--- config.mk ---
export PLATFORM = asap7
export DESIGN_NAME = data_mem_responder
export DESIGN_NICKNAME = d
export VERILOG_FILES = /design/src/rtl/data_mem_responder.sv
export SDC_FILE = /design/constraint.sdc
export NUM_CORES = 2
export LEC_CHECK = 0
export BUFFER_PORTS_ARGS = -buffer_cell BUFx2_ASAP7_75t_R
export CORE_UTILIZATION = 60
export CORNER = TC
export CTS_CLUSTER_DIAMETER = 8
export CTS_CLUSTER_SIZE = 12
export DETAILED_ROUTE_END_ITERATION = 10
export GPL_TIMING_DRIVEN = 0
export HOLD_SLACK_MARGIN = 5.0
export PLACE_DENSITY = 0.79
export SKIP_LAST_GASP = 1
export SLEW_MARGIN = 20
export SYNTH_ARGS = -nofsm -noshare
export SYNTH_HDL_FRONTEND = slang
export SYNTH_SLANG_ARGS = --single-unit
--- constraint.sdc ---
# times in ps, capacitances in fF
create_clock -name clk -period 7750 [get_ports clk]
set_input_delay 775 -clock clk [delete_from_list [all_inputs] [get_ports clk]]
set_output_delay 775 -clock clk [all_outputs]
set_load 2 [all_outputs]
--- src/rtl/data_mem_responder.sv ---
// Latency-programmable 64-bit data memory responder with a valid/ready request and response handshake.
// Optional build macro DATA_MEM_ALIGN_CHECK_EN rejects accesses whose byte address is not 8-byte aligned.
module data_mem_responder #(
  parameter int DEPTH   = 32,
  parameter int LATENCY = 2
) (
  input  logic        clk,
  input  logic        reset,
  input  logic        req_valid,
  output logic        req_ready,
  input  logic        req_write,
  input  logic [63:0] req_addr,
  input  logic [63:0] req_wdata,
  output logic        rsp_valid,
  input  logic        rsp_ready,
  output logic [63:0] rsp_rdata,
  output logic        rsp_err
);

  localparam int AW = $clog2(DEPTH);

  typedef enum logic [1:0] {
    IDLE,
    WAIT,
    RESP
  } state_t;

  state_t      state;
  state_t      next_state;
  logic [3:0]  cnt;
  logic        cap_write;
  logic [63:0] cap_addr;
  logic [63:0] cap_wdata;
  logic [63:0] mem [DEPTH];

  logic          accept;
  logic          resp_edge;
  logic [AW-1:0] cap_index;
  logic          out_of_range;
  logic          misaligned;
  logic          cap_err;

  assign accept    = (state == IDLE) && req_valid;
  assign resp_edge = (state == WAIT) && (cnt == 4'd0);
  assign req_ready = (state == IDLE);
  assign rsp_valid = (state == RESP);

  // Decode the captured copy so input changes after accept cannot alter the access.
  assign cap_index    = cap_addr[AW+2:3];
  assign out_of_range = |cap_addr[63:AW+3];

`ifdef DATA_MEM_ALIGN_CHECK_EN
  assign misaligned = |cap_addr[2:0];
`else
  logic unused_byte_offset;
  assign misaligned         = 1'b0;
  assign unused_byte_offset = ^cap_addr[2:0];
`endif

  assign cap_err = out_of_range | misaligned;

  always_ff @(posedge clk or posedge reset) begin
    if (reset) begin
      state <= IDLE;
    end else begin
      // NOTE: every register in clocked blocks uses <= so all state updates see pre-edge values.
      state <= next_state;
    end
  end

  always_comb begin
    // NOTE: the default assignment first keeps next_state driven on every path, so no latch forms.
    next_state = state;
    unique case (state)
      IDLE: if (req_valid) next_state = WAIT;
      WAIT: if (cnt == 4'd0) next_state = RESP;
      RESP: if (rsp_ready) next_state = IDLE;
      default: next_state = IDLE;
    endcase
  end

  always_ff @(posedge clk or posedge reset) begin
    if (reset) begin
      cnt       <= 4'd0;
      cap_write <= 1'b0;
      cap_addr  <= '0;
      cap_wdata <= '0;
    end else if (accept) begin
      cnt       <= 4'(LATENCY - 1);
      cap_write <= req_write;
      cap_addr  <= req_addr;
      cap_wdata <= req_wdata;
    end else if ((state == WAIT) && (cnt != 4'd0)) begin
      cnt <= cnt - 4'd1;
    end
  end

  always_ff @(posedge clk or posedge reset) begin
    if (reset) begin
      // NOTE: the storage must read as zero after reset, so it is a register array cleared here, not a RAM macro.
      for (int i = 0; i < DEPTH; i++) mem[i] <= '0;
    end else if (resp_edge && cap_write && !cap_err) begin
      mem[cap_index] <= cap_wdata;
    end
  end

  always_ff @(posedge clk or posedge reset) begin
    if (reset) begin
      rsp_rdata <= '0;
      rsp_err   <= 1'b0;
    end else if (resp_edge) begin
      rsp_rdata <= (cap_write || cap_err) ? 64'd0 : mem[cap_index];
      rsp_err   <= cap_err;
    end else if ((state == RESP) && rsp_ready) begin
      rsp_rdata <= '0;
      rsp_err   <= 1'b0;
    end
  end

endmodule

* After elaboration in Yosys (flattened, before gate mapping) *
Index checks and enable logic that the tools add are counted.

storage, ports and cells
  logic and storage cells = 81
  output and inout bits = 67
  input port bits = 133
  register bits = 2248

operators by class
  mux-type cells = 17
  bitwise logic cells = 1
  $add $sub $neg = 1
  equal/unequal tests = 5
  magnitude comparators = 2
  reduce and logical (&&, ||, !) cells = 16

operators by type and width
  kind                                                         number
  bitwise mux 2048 bit                                         1
  two-way mux 64 bit                                           6
  binary-select mux 64 bit (select 5 bit)                      1
  demux 64 bit (select 5 bit)                                  1
  OR reduction 56 bit                                          1
  two-way mux 4 bit                                            2
  logical AND 1 bit                                            7
  greater-or-equal comparator 6 bit (second input constant)    1
  less-than comparator 6 x 1 -> 1 bit (second input constant)  1
  two-way mux 2 bit                                            3
  inverter 5 -> 6 bit                                          1
  one-hot mux 2 bit (3 select lines)                           1
  logical NOT 4 bit                                            1
  inequality test 2 bit (second input constant)                2
  nonzero test 2 bit                                           2
  nonzero test 4 bit                                           1
  subtractor 4 x 1 -> 4 bit (second input constant)            1
  AND reduction 3 bit                                          1
  == test 2 x 1 -> 1 bit (second input constant)               1
  == test 2 bit (second input constant)                        1
  logical NOT 2 bit                                            1
  two-way mux 1 bit                                            2
  inequality test 2 x 1 -> 1 bit (second input constant)       1
  logical NOT 1 bit                                            1
  logical OR 1 bit                                             1

* Depth between registers and ports, before layout *
  depth after elaboration = 6
  depth in mapped cells = 10
  depth with buffers taken out = 6

* Worst setup path after synthesis *
Ideal clock, no wire load.

  path type = input -> register
  start = input port rsp_ready
  end = register rsp_rdata[63]
  cell stages on the path = 5
  library setup time = 19.3 ps
  setup slack = 6829.0 ps
  path buffers = 2
  required time = 7730.7 ps
  arrival time = 901.7 ps
  path through = AO21x1 BUFx2 BUFx2 NOR2x1 AO21x1

on the way
  longest elaborated chain between the ends = 2

ends and longest elaborated chain
  item                          RTL line  source
  start, declared               15        input logic rsp_ready,
  logical AND 1 bit             114       end else if ((state == RESP) && rsp_ready) begin
  nonzero test 2 bit (no line)  n/a
  end signal, assigned          112       rsp_rdata <= (cap_write || cap_err) ? 64'd0 : mem[cap_index];
  end, declared                 16        output logic [63:0] rsp_rdata,

Every way passes these cells.
A chain may end at the register's enable or synchronous reset.

==> impl_results.md <==
- Status: complete, no violations
- Final setup violation count: 0
- CP most frequent cell: BUFx24
- Worst-path clk slew: 12 ps
- Starting Density: 60.5%
- Startpoint types: primary input
- Critical Path Stages: 11
- RSZ-0062 raised after global routing: no
- Critical Path Sink Type: asynchronous set/reset pin
- Post-synth top flop: DFFASRHQNx1
- Register bit total from synthesis: 2245
- Final hold viol count: 0
- Crit path max fanout: 48
- Worst Hold Path Cells: 1
- Post-synth ARST share: 100%
- Synth cell types: 29
- DP Wirelength: 46.2 mm
- Fin crit share: 15.1%
- Fin Hold WS: 57.3 ps
- Hold_buf cts: 0
- Total GRT Usage: 24.9%
- Buf/Inv on CP: 11
- Final Wtd Congestion: 0.688
- Die X: 55.3 um
- Clock latency on the worst-skew pair: 139 ps
- Total number of vias: 138000
- DR WL/cell: 4.43 um
- Post-synth top area cell: DFFASRHQNx1
- CTS buffer count: 211
- FMAX: 0.852 GHz
- Most frequent cells after synthesis: 2245 x DFFASRHQNx1, 1663 x NAND2x1, 1536 x AOI21x1
- Antenna Nets Post-Route: 0
- Critical Path RT: 7891 ps
- Drt total wl: 65.3 mm
- Leak pwr: 1.66 uW
- Share of cells above drive strength 1: 27.0%
- Vias in the first global route: 115000
- DRC Markers: 0
- DRT iter0 DRCs: 5076
- Min-Delay Path Class: flop to flop
- Slew @ Worst Pin: 220 ps
- Die ar.: 3050 sq um
- Slowest library cell on the worst path: BUFx24
- Final Max Tran Viols: 0
- Port bufs: 196
- CTS sink cnt: 2245
- Max-slew headroom: 31.3%
- Avg Inst Size Synth: 0.149 sq um
- Maximum level of the CTS H-tree: 4
- CTS root buffer: BUFx16f
- CTS tree: done
- ANT cells: 0
- Largest cells by area after synthesis: DFFASRHQNx1 50%, AOI21x1 11%, NAND2x1 8.5%, OA211x2 7.0%, AND3x1 5.3%
- Core area: 2810 sq um
- Max VDD drop: 0.000303 V
- Cell Area, Synth: 1700 sq um
- Vias per cell: 9.35
- Final core utilization: 69.3%
- Row count: 196
- Largest net degree at the start of global routing: 50
- Sequential cell area fraction in the yosys report: 50.0%
- Final Critical Period: 1174 ps
- Clock Skew: 21.4 ps
- Synth top area share: 50.0%
- Depth of the worst register-to-register path: 10
- Max-Cap Viols: 0
- # nets final: 14300
- DIE HEIGHT: 55.3 um
- Kind of cell adding the most delay to the critical path: buffers and inverters
- CP Cell Sequence: BUFx2, INVx4, BUFx24, BUFx16f, BUFx24, BUFx24, BUFx24, BUFx24, BUFx24, BUFx16f, BUFx16f
- Mapped Cells: 11400
- Critical path arrival: 1315 ps
- Drt pass-1 iters: 6
- Design Area, Final: 1950 sq um
- Ports: 200
- Post-CTS setup buffers: 0
- Kind of critical path: primary input to asynchronous set/reset pin
- Cell area after placement: 1850 sq um
- Grt ovf: 0
- Most common cell in the netlist: DFFASRHQNx1
- PostCTS Resize Cnt: 0
- Slowest cell delay on critical path: 52 ps
- Yosys warning total: 1
- Power density cells: 540 nW/um^2
- Clk buf depth: 4
- Synthesis-to-layout area growth: 14.5%
- First-pass GRT wire length: 86.4 mm
==> state kept, by name, summed over array words and instances, names as in the netlist <==
name	cells
cnt	4
state	2
cap_write	1
cap_wdata	64
rsp_err	1
rsp_rdata	64
mem	2048
cap_addr	61
==> power by group <==
group | switching (uW) | total [uW] | internal, uW
Sequential | 16.3 | 227 | 211
Combinational | 304 | 415 | 110
Clock | 139 | 411 | 271
==> final timing paths <==
path	startpoint	end	slack [ps]
worst min register to register	mem[688]	mem[688]	57
min in group asynchronous	reset	rsp_rdata[61]	667
worst max register to register	cap_addr[4]	mem[339]	7193
worst max-delay path	reset	cap_wdata[33]	6576
worst min-delay path	mem[688]	mem[688]	57
max in group clk	state[1]	req_ready	6696
==> metrics by stage <==
| step | setup TNS [ps] | worst slack (ps) | std cells | power [uW] |
|---|---|---|---|---|
| after floorplan | 0 | 645 | 13700 | 489 |
| after global routing | 0 | 6580 | 14800 | 1050 |
| after global placement | -2164200 | -1238 | 14500 | 619 |
| after detailed placement | 0 | 6521 | 14500 | 622 |
| final | 0 | 6576 | 14800 | 1050 |
| after CTS | 0 | 6665 | 14800 | 1020 |
==> kinds of logic (layout without fill, tap and decap cells) <==
| family | count (synthesis) | count (layout) | share of synthesized area, % |
|---|---|---|---|
| simple gates | 3705 | 3705 | 19.5 |
| compound gates | 3268 | 3268 | 21.7 |
| flops | 2245 | 2245 | 50.0 |
| buf+inv | 2214 | 2700 | 8.72 |
| other cells | 1 | 2245 | 0.00257 |
| xor+xnor | 1 | 1 | 0.00942 |
==> cell type report <==
type / count / area [sq um]
fillers: 13800 / 865
flip-flops and latches: 2245 / 851
multi-input cells: 6974 / 703
plain buffers: 1113 / 100
tie cells: 2245 / 98.2
clock buffers: 225 / 92.5
inverters: 1101 / 48.2
repair buffers: 250 / 36.6
well taps: 590 / 17.2
clock inverters: 11 / 2.86
==> routing by layer <==
layer | up-vias | global-route usage (%) | wire length [um]
M1 | 41400 | - | -
M2 | 74800 | 48.2 | 14800
M3 | 18800 | 45.8 | 28700
M4 | 2601 | 18.4 | 16100
M5 | 310 | 10.8 | 4700
M6 | 62 | 1.63 | 641
M7 | - | 0.928 | 300
==> cells in the final DEF, fill, tap and decap left out, types with 2 or more instances in the layout <==
cell,n
AND2x2,521
AND3x1,1041
AND4x1,24
AND4x2,4
AND5x1,18
AND5x2,9
AO21x1,68
AOI21x1,1536
BUFx12f,12
BUFx16f,28
BUFx2,902
BUFx24,238
BUFx3,175
BUFx4f,72
BUFx6f,153
BUFx8,7
CKINVDCx12,2
CKINVDCx16,2
DFFASRHQNx1,2245
INVx1,1099
INVx3,2
INVx4,2
INVx8,3
NAND2x1,1663
NAND2x2,16
NOR2x1,69
OA211x2,1024
OA21x2,638
OR2x2,7
OR3x1,8
OR4x1,324
TIEHIx1,2245
Note: power is estimated with default switching activity, not from simulation.
